$ cat src/rtl/codec_cfg_scheduler.sv
// Codec configuration scheduler: replays the WM8731 power-up table, then serves runtime register writes
// through the I2C write engine, with bounded retry. Optional shadow readback when CFG_SHADOW_EN is defined.
module codec_cfg_scheduler #(
  parameter logic [6:0] DEV_ADDR       = 7'h1A,
  parameter int         MAX_RETRY      = 3,
  parameter int         GAP_CYCLES     = 16,
  parameter int         TIMEOUT_CYCLES = 4096
) (
  input  logic        i_clk,
  input  logic        i_rst_n,
  input  logic        i_start,
  output logic        o_init_done,
  output logic        o_busy,
  output logic        o_err,
  output logic [7:0]  o_err_cnt,
  input  logic        i_req_valid,
  input  logic [6:0]  i_req_addr,
  input  logic [8:0]  i_req_data,
  output logic        o_req_ready,
  output logic        o_eng_start,
  output logic [23:0] o_eng_frame,
  input  logic        i_eng_done,
  input  logic        i_eng_nack
`ifdef CFG_SHADOW_EN
  ,
  input  logic [3:0]  i_rd_addr,
  output logic [8:0]  o_rd_data
`endif
);

  // Request handshake: a runtime write transfers on the cycle where i_req_valid && o_req_ready;
  // o_req_ready depends only on the state, so a held request is taken exactly once.
  localparam int RW = $clog2(MAX_RETRY + 2);
  localparam int TW = $clog2(TIMEOUT_CYCLES + 1);
  localparam int GW = $clog2(GAP_CYCLES + 1);
  localparam logic [3:0] LAST_IDX = 4'd9;

  typedef enum logic [2:0] {
    S_IDLE, S_ISSUE, S_WAIT, S_GAP, S_SERVE, S_FAIL
  } state_e;

  state_e        state_q, state_d;
  logic [3:0]    idx_q, idx_d;
  logic [RW-1:0] retry_q, retry_d;
  logic [TW-1:0] tmo_q, tmo_d;
  logic [GW-1:0] gap_q, gap_d;
  logic          init_done_q, init_done_d;
  logic          err_q, err_d;
  logic [7:0]    err_cnt_q, err_cnt_d;
  logic [6:0]    req_addr_q, req_addr_d;
  logic [8:0]    req_data_q, req_data_d;

  logic [6:0]    tbl_addr;
  logic [8:0]    tbl_data;
  logic [6:0]    cmd_addr;
  logic [8:0]    cmd_data;
  logic          ack;
  logic          nack_or_tmo;

  // Table is issued from R9 down to R0, so the register address is derived from the index.
  assign tbl_addr = 7'd9 - {3'b000, idx_q};

  always_comb begin
    tbl_data = 9'h000;
    case (idx_q)
      4'd0:    tbl_data = 9'h001;
      4'd1:    tbl_data = 9'h019;
      4'd2:    tbl_data = 9'h042;
      4'd3:    tbl_data = 9'h000;
      4'd4:    tbl_data = 9'h000;
      4'd5:    tbl_data = 9'h015;
      4'd6:    tbl_data = 9'h079;
      4'd7:    tbl_data = 9'h079;
      4'd8:    tbl_data = 9'h097;
      4'd9:    tbl_data = 9'h097;
      default: tbl_data = 9'h000;
    endcase
  end

  // Once init has completed every frame comes from the latched runtime request.
  assign cmd_addr = init_done_q ? req_addr_q : tbl_addr;
  assign cmd_data = init_done_q ? req_data_q : tbl_data;

  assign ack         = (state_q == S_WAIT) && i_eng_done && !i_eng_nack;
  assign nack_or_tmo = (i_eng_done && i_eng_nack) || (tmo_q == TW'(TIMEOUT_CYCLES - 1));

  always_comb begin
    state_d     = state_q;
    idx_d       = idx_q;
    retry_d     = retry_q;
    tmo_d       = tmo_q;
    gap_d       = gap_q;
    init_done_d = init_done_q;
    err_d       = err_q;
    err_cnt_d   = err_cnt_q;
    req_addr_d  = req_addr_q;
    req_data_d  = req_data_q;
    case (state_q)
      S_IDLE: begin
        if (i_start) begin
          idx_d   = 4'd0;
          retry_d = '0;
          state_d = S_ISSUE;
        end
      end
      S_ISSUE: begin
        tmo_d   = '0;
        state_d = S_WAIT;
      end
      S_WAIT: begin
        tmo_d = tmo_q + 1'b1;
        gap_d = '0;
        if (ack) begin
          retry_d = '0;
          state_d = S_GAP;
        end else if (nack_or_tmo) begin
          if (err_cnt_q != 8'hFF) err_cnt_d = err_cnt_q + 8'd1;
          if (retry_q < RW'(MAX_RETRY)) begin
            retry_d = retry_q + 1'b1;
            state_d = S_GAP;
          end else if (!init_done_q) begin
            err_d   = 1'b1;
            state_d = S_FAIL;
          end else begin
            err_d   = 1'b1;
            retry_d = '0;
            state_d = S_GAP;
          end
        end
      end
      S_GAP: begin
        gap_d = gap_q + 1'b1;
        if (gap_q == GW'(GAP_CYCLES - 1)) begin
          // A nonzero retry count means the last attempt failed and must be re-issued.
          if (retry_q != '0) begin
            state_d = S_ISSUE;
          end else if (init_done_q) begin
            state_d = S_SERVE;
          end else if (idx_q == LAST_IDX) begin
            init_done_d = 1'b1;
            state_d     = S_SERVE;
          end else begin
            idx_d   = idx_q + 4'd1;
            state_d = S_ISSUE;
          end
        end
      end
      S_SERVE: begin
        if (i_req_valid) begin
          req_addr_d = i_req_addr;
          req_data_d = i_req_data;
          state_d    = S_ISSUE;
        end
      end
      S_FAIL: begin
        if (i_start) begin
          err_d   = 1'b0;
          idx_d   = 4'd0;
          retry_d = '0;
          state_d = S_ISSUE;
        end
      end
      default: state_d = S_IDLE;
    endcase
  end

  always_ff @(posedge i_clk or negedge i_rst_n) begin
    if (!i_rst_n) begin
      state_q     <= S_IDLE;
      idx_q       <= 4'd0;
      retry_q     <= '0;
      tmo_q       <= '0;
      gap_q       <= '0;
      init_done_q <= 1'b0;
      err_q       <= 1'b0;
      err_cnt_q   <= 8'd0;
      req_addr_q  <= 7'd0;
      req_data_q  <= 9'd0;
    end else begin
      state_q     <= state_d;
      idx_q       <= idx_d;
      retry_q     <= retry_d;
      tmo_q       <= tmo_d;
      gap_q       <= gap_d;
      init_done_q <= init_done_d;
      err_q       <= err_d;
      err_cnt_q   <= err_cnt_d;
      req_addr_q  <= req_addr_d;
      req_data_q  <= req_data_d;
    end
  end

  assign o_init_done = init_done_q;
  assign o_err       = err_q;
  assign o_err_cnt   = err_cnt_q;
  assign o_busy      = (state_q == S_ISSUE) || (state_q == S_WAIT) || (state_q == S_GAP);
  assign o_req_ready = (state_q == S_SERVE);
  assign o_eng_start = (state_q == S_ISSUE);
  assign o_eng_frame = ((state_q == S_ISSUE) || (state_q == S_WAIT))
                       ? {DEV_ADDR, 1'b0, cmd_addr, cmd_data} : 24'h000000;

`ifdef CFG_SHADOW_EN
  logic [8:0] shadow_q [10];
  logic [8:0] shadow_d [10];

  always_comb begin
    shadow_d = shadow_q;
    if (ack && (cmd_addr < 7'd10)) shadow_d[cmd_addr[3:0]] = cmd_data;
  end

  always_ff @(posedge i_clk or negedge i_rst_n) begin
    if (!i_rst_n) begin
      for (int i = 0; i < 10; i++) shadow_q[i] <= 9'h000;
    end else begin
      shadow_q <= shadow_d;
    end
  end

  assign o_rd_data = (i_rd_addr < 4'd10) ? shadow_q[i_rd_addr] : 9'h000;
`endif

endmodule

$ cat config.mk
export PLATFORM = ihp-sg13g2
export DESIGN_NAME = codec_cfg_scheduler
export DESIGN_NICKNAME = d
export VERILOG_FILES = /design/src/rtl/codec_cfg_scheduler.sv
export SDC_FILE = /design/constraint.sdc
export NUM_CORES = 1
export LEC_CHECK = 0
export ABC_AREA = 1
export BUFFER_PORTS_ARGS = -buffer_cell sg13g2_buf_2
export CAP_MARGIN = 20
export CORE_ASPECT_RATIO = 1.4
export CORE_UTILIZATION = 50
export DETAILED_ROUTE_END_ITERATION = 8
export GPL_ROUTABILITY_DRIVEN = 0
export GPL_TIMING_DRIVEN = 0
export PLACE_DENSITY = 0.77
export SYNTH_ARGS = -nofsm -noshare
export SYNTH_HDL_FRONTEND = slang
export SYNTH_SLANG_ARGS = --single-unit
$ cat constraint.sdc
create_clock -name i_clk -period 1.5 [get_ports i_clk]
set_clock_uncertainty 0.2 [all_clocks]
set_input_delay 0.225 -clock i_clk [delete_from_list [all_inputs] [get_ports i_clk]]
set_output_delay 0.225 -clock i_clk [all_outputs]
set_load 0.02 [all_outputs]
# Word level (Yosys, flattened, before mapping)
# Memories as Yosys holds them, arrays and structs flattened.
# Index checks and enable logic that the tools add are counted.
classes:
  addsub: 6
  mul: 0
  div: 0
  n_lt_le_gt_ge: 1
  eq_ne: 21
  shifts: 0
  n_mux: 35
  bitwise_logic: 2
  n_reduce_logical: 22
op_table:
  columns: ["operator", "n"]
  rows:
  - ["$mux 3", 15]
  - ["$pmux 13 s2", 1]
  - ["$mux 22", 1]
  - ["$mux 4", 5]
  - ["$ne 2x2->1 const B", 9]
  - ["$pmux 3 s5", 1]
  - ["$add 13x1->13 const B", 1]
  - ["$eq 13x12->1 const B", 1]
  - ["$reduce_and 4->1", 3]
  - ["$pmux 5 s2", 1]
  - ["$reduce_bool 2->1", 5]
  - ["$mux 9", 1]
  - ["$add 8x1->8 const B", 1]
  - ["$ne 8x8->1 const B", 1]
  - ["$pmux 4 s2", 1]
  - ["$mux 7", 1]
  - ["$eq 3x2->1 const B", 2]
  - ["$eq 3x3->1 const B", 2]
  - ["$mux 1", 6]
  - ["$pmux 3 s2", 1]
  - ["$reduce_and 6->1", 1]
  - ["$add 5x1->5 const B", 1]
  - ["$eq 5x4->1 const B", 1]
  - ["$reduce_and 5->1", 1]
  - ["19 further kinds", 24]
totals:
  reg_bits: 54
  latchBits: 0
  ramBits: 0
  romBits: 128
  output_inout_bits: 37
  elab_cells: 98
  memories: 1
mem_list:
  columns: ["name", "depth", "word_bits", "read_ports", "rd_clocked_by_memory_dff", "wr", "line", "text"]
  rows:
  - ["(no name shown)", 16, 8, 1, 0, 0, "65", "case (idx_q)"]

# Logic depth before layout (Yosys ltp)
# Gate-level depths: netlist of the first run.
depth:
  ltp_word: 6
  mapped_depth: 13

# Worst setup path after synthesis of the first run
# Ideal clock, no wire load.
synth_timing:
  path_kind: "flip-flop to output port"
  from: "register state_q[0]"
  to: "output port o_eng_frame[20]"
  arrival_ns: 1.390
  path_slack_ns: -0.315
  path_stages_with_launch: 10
  cell_sequence: "dfrbpq_1 -> inv_1 -> nor2_1 -> inv_1 -> nor2_1 -> nor2_1 -> inv_1 -> buf_1 -> buf_1 -> buf_1"
synth_via:
  elab_chain_cells: 3
synth_rtl:
  columns: ["item", "line", "text"]
  rows:
  - ["start: declaration", "42", "state_e state_q, state_d;"]
  - ["start signal: assignment", "180", "state_q <= state_d;"]
  - ["$eq 3x1->1", null, null]
  - ["via o_eng_start", "20", "output logic o_eng_start,"]
  - ["$logic_or 1x1->1", "199", "assign o_eng_frame = ((state_q == S_ISSUE) || (state_q == S_WAIT))"]
  - ["$mux 22", "200", "? {DEV_ADDR, 1'b0, cmd_addr, cmd_data} : 24'h000000;"]
  - ["end: declaration", "21", "output logic [23:0] o_eng_frame,"]
# The timed path passes the listed nets, and every way through them passes these cells.

# Final worst setup path of the first run
layout_timing:
  from: "register state_q[1]"
  to: "register state_q[0]"
layout_via:
  elab_chain_cells: 5
layout_rtl:
  columns: ["item", "line", "text"]
  rows:
  - ["$eq 3x2->1", "84, 98", null]
  - ["$logic_and 1x1->1 (2 in a row)", "84", "assign ack = (state_q == S_WAIT) && i_eng_done && !i_eng_nack;"]
  - ["$mux 3 / $ne 3x3->1 (equally long branches)", null, null]
  - ["$pmux 3 s5 / $reduce_and 4->1 (equally long branches)", null, null]
# Parallel ways exist; a longest one is shown, timed or not.
# A chain may end at the register's enable or synchronous reset.

==> impl_metrics.yaml, run 1 <==
run_status:
  status: "finished, violations left"
  violations: "negative setup slack"
worst_setup_path:
  cp.arrival_ns: 1.86
  start_kind: "register"
  crit_required_ns: 1.42
  endpoint_kind: "register"
  worstPathCellList: "inv_2 -> buf_2 -> buf_1 -> buf_1 -> buf_1 -> buf_1 -> buf_1 -> buf_1 -> buf_1 -> buf_1 -> buf_1 -> buf_1 -> buf_1 -> buf_1 -> o21ai_1 -> o21ai_1 -> nand3_1 -> nand2_2"
  max_stage_delay_ns: 0.20
  crit_fanout: 2
  slowest_stage: "dfrbpq_2"
  ff2ff_setup_slack_ns: -0.44
  cpMostUsedCell: "buf_1"
  crit_type: "register to register"
floorplanning:
  n_tap_cell: 0
  dieArea_um2: 18800
  core_um2: 10000
  rows: 31
  initial_utilization_pct: 51.8
  die_w_um: 121
  ioPinCount: 59
  die_h_um: 155
cells_and_area:
  antenna_cells: 0
  drive_gt1_share_pct: 32.5
  multi_input_area_um2: 2370
  syn_to_final_growth_pct: 50.3
  fin_util_pct: 77.8
  nets: 570
  seq_area_um2: 2620
  num-fill-cells: 387
  finalNonFillerCells: 553
global_routing:
  grt_pass1_vias: 3146
  grt_antenna_before_repair: 0
  grt_pass1_wl_mm: 20.5
  grt_start_max_net_pins: 9
  grt_overflow: 0
  grt.total_usage_pct: 9.79
route:
  routedWlPerCell_um: 25.4
  vias_per_cell: 6.03
  final_antenna_net_count: 0
  dr.pass1.iters: 4
  drc: 0
  vias: 3335
  drtIter0Drc: 175
  routed_wl_mm: 14.1
logic_synthesis:
  ys_warn_count: 1
  syn_avg_cell_area_um2: 14.3
  ys_seq_area_share_pct: 50.1
  ys_ff_latch: 53
  ys_types: 23
  syn-cell-area_um2: 5180
  synth_cells: 363
cts:
  cts_root_buffer: "buf_4"
  clock_path_buffers: 2
  insertion_delay_ns: 0.23
  cts_buffers: 9
  clock_sinks: 53
  htreeDepth: 3
  cts_tree: "built"
  clk_pin_slew_ns: 0.06
place:
  dpl.hpwl_mm: 7.86
  portBuffers: 53
  dp.cells: 438
  place_ws_ns: -0.739
sta:
  period_minus_slack_ns: 1.94
  slew_violations: 0
  worst_slack_ns: -0.438
  setup_viol: 35
  tightestPinTransition_ns: 0.316
  rsz0062_at_grt: "yes"
  hold_violations: 0
  max_freq_mhz: 516
  fin_crit_sh_pct: 129
  drv_fanout: 0
  tns_ns: -8.03
  max_slew_margin_pct: 87.4
hold_path:
  hold_path_class: "primary input to register"
power_and_ir_drop:
  p_total_mw: 6.64
  ir_drop_mv: 5.95
  p_per_area_nw_per_um2: 853
  p_leak_nw: 215
flow_run:
  drv_cap: 0
[repair_timing]
| action | in CTS | in global routing |
|---|---|---|
| hold endpoints to repair | 16 | 0 |
| setup buffers | 90 | 25 |
| resized for setup | 77 | 79 |
| hold buffers | 16 | 0 |
| pin swaps | 13 | 26 |
| gates cloned | 0 | 0 |
| endpoints found under the setup margin | 57 | 62 |
[power breakdown]
| group | internal (mW) | total [mW] | switching, mW |
|---|---|---|---|
| clock | 0.258 | 0.589 | 0.331 |
| sequential | 2.39 | 2.55 | 0.166 |
| combinational | 1.96 | 3.50 | 1.54 |
[state kept, by name, summed over array words and instances (netlist names)]
name         cells
state_q          3
gap_q            5
idx_q            4
req_addr_q       7
tmo_q           13
retry_q          2
o_err            1
req_data_q       9
o_err_cnt        8
o_init_done      1
[cell usage after synthesis]
| library cell | instances | share of area (%) |
|---|---|---|
| a21oi_1 | 23 | 4.0 |
| a221oi_1 | 2 | 0.56 |
| a22oi_1 | 3 | 0.63 |
| and2_1 | 2 | 0.35 |
| buf_1 | 14 | 2.0 |
| buf_4 | 1 | 0.28 |
| dfrbpq_1 | 53 | 50 |
| inv_1 | 55 | 5.8 |
| mux2_1 | 10 | 3.5 |
| nand2_1 | 57 | 8.0 |
| nand2_2 | 4 | 0.84 |
| nand2b_1 | 7 | 1.2 |
| nand3_1 | 23 | 4.0 |
| nand4_1 | 4 | 0.84 |
| nor2_1 | 45 | 6.3 |
| nor2_2 | 1 | 0.21 |
| nor2b_1 | 4 | 0.70 |
| nor3_1 | 7 | 1.2 |
| nor3_2 | 2 | 0.63 |
| o21ai_1 | 37 | 6.5 |
| tielo | 1 | 0.14 |
| xnor2_1 | 7 | 2.0 |
| xor2_1 | 1 | 0.28 |
[layer usage]
metal   GRT usage (%)  wire length [um]  vias up
Metal5              0                12        -
Metal4           1.13              1460        4
Metal2           27.2              7520     1553
Metal3           12.5              5060      203
Metal1              -                 -     1575
[per-stage QoR]
stage | hold slack, ns | cell area, um^2
2_1_floorplan | 0.0646 | 5250
3_3_place_gp | 0.0754 | 5730
3_5_place_dp | 0.0799 | 5860
4_1_cts | 0.0334 | 7390
5_1_grt | 0.0360 | 7790
6_report | 0.0339 | 7790
[final cells by class]
type                            instances  share of cell area [%]
Sequential cell                        53                    33.6
Multi-Input combinational cell        239                    30.4
Timing Repair Buffer                  171                    25.4
Inverter                               55                    4.31
Buffer                                 14                    3.52
Clock buffer                           13                    2.05
Tie cell                                5                   0.466
Clock inverter                          3                   0.210
[placed cells by master (no fill, tap or decap), types with 4 or more instances in the layout]
cell and n:
a21oi_1 18, a21oi_2 5, buf_1 80, buf_16 12, buf_2 68, buf_4 12
buf_8 10, dfrbpq_1 42, dfrbpq_2 11, dlygate4sd3_1 16, inv_1 46, inv_2 10
mux2_1 10, nand2_1 41, nand2_2 20, nand2b_1 6, nand3_1 23, nand4_1 4
nor2_1 26, nor2_2 20, nor3_2 8, o21ai_1 37, tielo 5, xnor2_1 7
[worst max-delay path: cells and delay by family (launching register included)]
kind / cells / cell delay (ns)
AND/OR/NAND/NOR: 2 / 0.18
buffers and inverters: 14 / 1.08
flip-flops: 1 / 0.20
AO/OA/AOI/OAI: 2 / 0.17
[logic make-up (layout without fill, tap and decap cells)]
group                     after synthesis  count (layout)  synth area share (%)
and+or+nand+nor                       156             156                  24.3
buffers and inverters                  70             256                  8.02
AOI/OAI and AO/OA                      65              65                  11.7
DFF                                    53              53                  50.1
muxes                                  10              10                  3.50
xor gates and xnor gates                8               8                  2.24
other                                   1               5                 0.140
[worst paths after layout]
check,startpoint,cells past startpoint,to
hold / removal,i_start,4,o_err
min in group asynchronous,i_rst_n,2,retry_q[1]
setup / recovery,state_q[1],18,state_q[0]
hold reg to reg,req_addr_q[4],2,req_addr_q[4]
setup reg to reg,state_q[1],18,state_q[0]
max in group asynchronous,i_rst_n,4,tmo_q[9]
Note: power is estimated with default switching activity, not from simulation.
==> run 2, diff against run 1 <==
CORE_UTILIZATION = 45   (was 50)
GPL_TIMING_DRIVEN = default   (was 0)
PLACE_DENSITY = 0.71   (was 0.77)
==> run 2 against run 1 <==
The run still ends with negative setup slack unresolved. Clock power decreased by 9.7%. Core utilization decreased by 16 points. First-iteration DRC count decreased by 34%. Non-clock buffer count decreased by 35. Cell count decreased by 7.1%. Die area increased by 8.2%.
==> impl_metrics.yaml, run 2 (synthesized netlist as in run 1, its figures left out) <==
cells_and_area:
  final_cell_mix: "buf_2, buf_1, inv_1"
  stdcell_area_um2: 6930
  syn_to_final_growth_pct: 33.6
  final_common_cell: "buf_2"
  drive_gt1_share_pct: 28.4
  top_register: "tmo_q"
  antenna_cells: 0
  nets: 535
  largest_reg_flops: 13
route:
  routedWlPerCell_um: 21.0
  dr.pass1.iters: 4
  final_antenna_net_count: 0
  vias: 2766
  routed_wl_mm: 10.8
  vias_per_cell: 5.38
  drtIter0Drc: 116
  drc: 0
floorplanning:
  die_w_um: 126
  n_tap_cell: 0
  ioPinCount: 59
  core_um2: 11300
  dieArea_um2: 20400
  initial_utilization_pct: 46.1
  die_h_um: 162
  rows: 33
place:
  portBuffers: 53
  dpl.hpwl_mm: 8.08
  placed_cell_area_um2: 6000
  place_ws_ns: -0.0879
worst_setup_path:
  cp.arrival_ns: 1.50
  endpoint_kind: "register"
  crit_type: "register to register"
  start_kind: "register"
  crit_fanout: 7
  crit_required_ns: 1.42
power_and_ir_drop:
  p_per_area_nw_per_um2: 740
  p_leak_nw: 312
  ir_drop_mv: 7.44
sta:
  tightestPinTransition_ns: 0.220
  rsz0062_at_grt: "yes"
  max_freq_mhz: 633
  setup_viol: 26
  hold_ws_ns: 0.0419
  fin_crit_sh_pct: 105
  hold_violations: 0
  worst_slack_ns: -0.0804
  slew_violations: 0
  drv_fanout: 0
  max_slew_margin_pct: 91.2
  period_minus_slack_ns: 1.58
cts:
  clk_pin_slew_ns: 0.05
  clock_path_buffers: 2
  cts_tree: "built"
  clock_sinks: 53
  insertion_delay_ns: 0.23
  cts_buffers: 9
  htreeDepth: 3
  cts_root_buffer: "buf_4"
hold_path:
  hold_path_class: "primary input to register"
global_routing:
  grt_antenna_before_repair: 0
  grt.total_usage_pct: 7.59
  grt_overflow: 0
  grt_start_max_net_pins: 9
  grt_pass1_wl_mm: 17.4
  grt_pass1_vias: 2882
flow_run:
  drv_cap: 0
run_status:
  status: "finished, violations left"
  violations: "negative setup slack"
-- run 2: layout make-up --
cell class | count | area (um^2)
Clock inverter | 3 | 16.3
Timing Repair Buffer | 150 | 1500
Multi-Input combinational cell | 239 | 2310
Clock buffer | 9 | 131
Inverter | 55 | 325
Fill cell | 610 | 4330
Sequential cell | 53 | 2610
Tie cell | 5 | 36.3
-- run 2: per-layer routing --
| metal | up-vias | routed length, um | part of all wire (%) | global-route usage (%) |
|---|---|---|---|---|
| Metal1 | 1506 | - | - | - |
| Metal5 | - | 0 | 0 | 0 |
| Metal2 | 1201 | 6160 | 57 | 20.1 |
| Metal3 | 59 | 4090 | 38 | 10.6 |
| Metal4 | 0 | 532 | 4.9 | 0.910 |
-- run 2: path summary, 6_finish.rpt --
check / from / to / slack, ns / cells past startpoint
worst min register to register: req_addr_q[5] / req_addr_q[5] / 0.10 / 2
max in group asynchronous: i_rst_n / tmo_q[10] / 0.34 / 4
worst max register to register: tmo_q[2] / state_q[2] / -0.08 / 11
worst max-delay path: tmo_q[2] / state_q[2] / -0.08 / 11
worst min-delay path: i_start / o_err / 0.04 / 4
min in group asynchronous: i_rst_n / o_err_cnt[1] / 0.38 / 2
-- run 2: where the power goes --
group | switching, mW | internal (mW) | total, mW
registers | 0.134 | 2.39 | 2.52
logic | 1.17 | 0.906 | 2.07
clock network | 0.305 | 0.227 | 0.532
-- run 2: through the flow --
step                total power [mW]  utilization [%]  TNS, ns  std cells
floorplan                       3.56                -   -0.916        367
detailed placement              4.16             53.3   -0.940        458
global placement                4.11             53.3   -0.230        458
global route                    5.44             61.5    -4.99        514
CTS                             4.91             59.6   -0.860        508
finish                          5.12             61.5    -1.18        514
-- run 2: worst max-delay path: stages, from the launching register on --
cell and delay (ns):
dfrbpq_1 0.19, nand3_1 0.12, nor3_2 0.11, nand4_1 0.17, nor3_2 0.14, nand4_1 0.11
buf_2 0.11, nand3_1 0.07, buf_8 0.09, nand2_2 0.08, nand2_2 0.04, nand2_1 0.04
-- run 2: what timing repair did --
item,in CTS,in global routing
setup buffers,22,11
cloned,0,0
pin swaps,10,20
endpoints found under the hold margin,16,4
setup endpoints to repair,31,48
hold buffers,16,1
gates resized for setup,33,43
==> run 3, diff against run 2 <==
CORE_ASPECT_RATIO = default   (was 1.4)
==> run 3 against run 2 <==
The flow still finishes with violations (negative setup slack). Die area is 0.52% lower. Combinational power is 9% higher. Sequential share of layout area is 1.1 points lower. Setup slack worse by 0.078 ns. First-iteration DRC count is 78% higher. Fmax is 4.7% lower. Critical path depth stayed put. Worst hold slack worse by 0.0090 ns. Flip-flop and latch count stayed put. Clock-buffer cell count is 4 higher. Non-clock buffer count is 19 higher. Critical endpoint is now o_eng_frame[14].
==> impl_metrics.yaml, run 3 (synthesized netlist as in run 1, its figures left out) <==
cells_and_area:
  final_common_cell: "buf_1"
  num-fill-cells: 601
  finalNonFillerCells: 537
  syn_to_final_growth_pct: 37.2
  nets: 554
  top_register: "tmo_q"
  drive_gt1_share_pct: 26.3
  fin_util_pct: 62.8
  stdcell_area_um2: 7110
  final_cell_mix: "buf_1, buf_2, inv_1"
  antenna_cells: 0
  largest_reg_flops: 13
power_and_ir_drop:
  pwr-share-seq_pct: 47.2
  p_per_area_nw_per_um2: 752
  combPwrFrac_pct: 42.2
  switching_share_pct: 30.8
  clock_power_share_pct: 10.6
  p_switching_mw: 1.65
  p_total_mw: 5.35
  ir_drop_mv: 11.3
  p_leak_nw: 310
  p_int_mw: 3.70
cts:
  cts_tree: "built"
  clock_sinks: 53
  clk_pin_slew_ns: 0.05
  cts_buffers: 9
  htreeDepth: 3
  clock_path_buffers: 2
  cts_root_buffer: "buf_4"
  insertion_delay_ns: 0.23
floorplanning:
  dieArea_um2: 20300
  die_h_um: 142
  initial_utilization_pct: 45.8
  core_um2: 11300
  n_tap_cell: 0
  ioPinCount: 59
  die_w_um: 142
  rows: 28
worst_setup_path:
  ff2ff_setup_slack_ns: -0.09
  crit_required_ns: 1.07
  reg2regPathDepth: 14
  r2r_end: "o_err_cnt[3]"
  cpMostUsedCell: "nor2_2"
  slowest_stage: "dfrbpq_2"
  crit_type: "register to primary output"
  start_kind: "register"
  crit_buf_inv: 6
  crit_family: "buffers and inverters"
  max_stage_delay_ns: 0.20
  r2r-start: "state_q[1]"
  endpoint_kind: "primary output"
  worstPathCellList: "inv_2 -> nor2_2 -> buf_1 -> inv_2 -> nor2_2 -> nor2_2 -> inv_4 -> nand2_2 -> buf_8 -> o21ai_1 -> buf_2"
  cp.arrival_ns: 1.23
  crit_start: "state_q[1]"
  crit_fanout: 6
flow_run:
  drv_cap: 0
sta:
  max_freq_mhz: 603
  tightestPinTransition_ns: 0.212
  max_slew_margin_pct: 91.6
  worst_slack_ns: -0.159
  slew_violations: 0
  rsz0062_at_grt: "yes"
  drv_fanout: 0
  fin_crit_sh_pct: 111
  period_minus_slack_ns: 1.66
  hold_violations: 0
  setup_viol: 34
hold_path:
  hold_path_class: "primary input to asynchronous set/reset pin"
route:
  dr.pass1.iters: 4
  drc: 0
  routedWlPerCell_um: 20.2
  final_antenna_net_count: 0
  vias_per_cell: 5.39
  vias: 2892
  routed_wl_mm: 10.9
  drtIter0Drc: 206
global_routing:
  grt.total_usage_pct: 7.68
  grt_antenna_before_repair: 0
  grt_pass1_vias: 2927
  grt_overflow: 0
  grt_pass1_wl_mm: 17.7
  grt_start_max_net_pins: 9
run_status:
  status: "finished, violations left"
  violations: "negative setup slack"
place:
  portBuffers: 53
  dpl.hpwl_mm: 7.65
  place_ws_ns: -0.0429
  dp.cells: 462
  placed_cell_area_um2: 6030
[run 3: changes by cell type in the layout (fill, tap and decap cells not counted), moves of 4 or more]
cell	delta
buf_1	+19
nor2_1	+6
nor2_2	-6
buf_8	+4
[run 3: power by group through the flow]
stage               clock, mW  sequential [mW]  combinational, mW
floorplan                   0             2.59              0.972
global placement            0             2.53               1.55
global route            0.642             2.56               2.48
detailed placement          0             2.53               1.59
finish                  0.569             2.53               2.26
CTS                     0.581             2.52               1.99
[run 3: repair_timing]
item / CTS / global route
resized for setup: 35 / 39
endpoints found under the hold margin: 16 / 0
endpoints found under the setup margin: 27 / 47
hold buffers: 16 / 0
setup buffers: 49 / 12
pin swaps: 9 / 18
[run 3: area by class of cell]
cell class | instances | area (um^2) | area share, %
Timing Repair Buffer | 169 | 1690 | 23.7
Inverter | 55 | 321 | 4.51
Clock buffer | 13 | 160 | 2.24
Tie cell | 5 | 36.3 | 0.510
Multi-Input combinational cell | 239 | 2290 | 32.2
Sequential cell | 53 | 2610 | 36.6
Clock inverter | 3 | 16.3 | 0.230
[run 3: worst max path at each step]
| stage | to | slack [ns] | cells past startpoint |
|---|---|---|---|
| 2_1_floorplan | o_err_cnt[0] | -0.09 | 9 |
| 3_3_place_gp | state_q[1] | 0.02 | 11 |
| 3_5_place_dp | o_err_cnt[3] | -0.04 | 10 |
| 4_1_cts | o_eng_frame[12] | -0.08 | 10 |
| 5_1_grt | o_eng_frame[14] | -0.25 | 11 |
| 6_report | o_eng_frame[14] | -0.16 | 11 |
[run 3: stage by stage]
step                      hold WS (ns)  setup TNS [ns]
after floorplan                 0.0646          -0.916
after global placement          0.0800               0
after CTS                       0.0218          -0.752
after detailed placement        0.0800          -0.234
final                           0.0330           -2.62
after global routing            0.0253           -5.76
[run 3: metal layers]
layer   GRT usage (%)  share of wire (%)  wire length [um]  vias up
Metal1              -                  -                 -     1543
Metal2           19.8                 52              5670     1258
Metal3           11.8                 43              4650       89
Metal4              0                4.8               524        2
Metal5              0               0.25                27        -
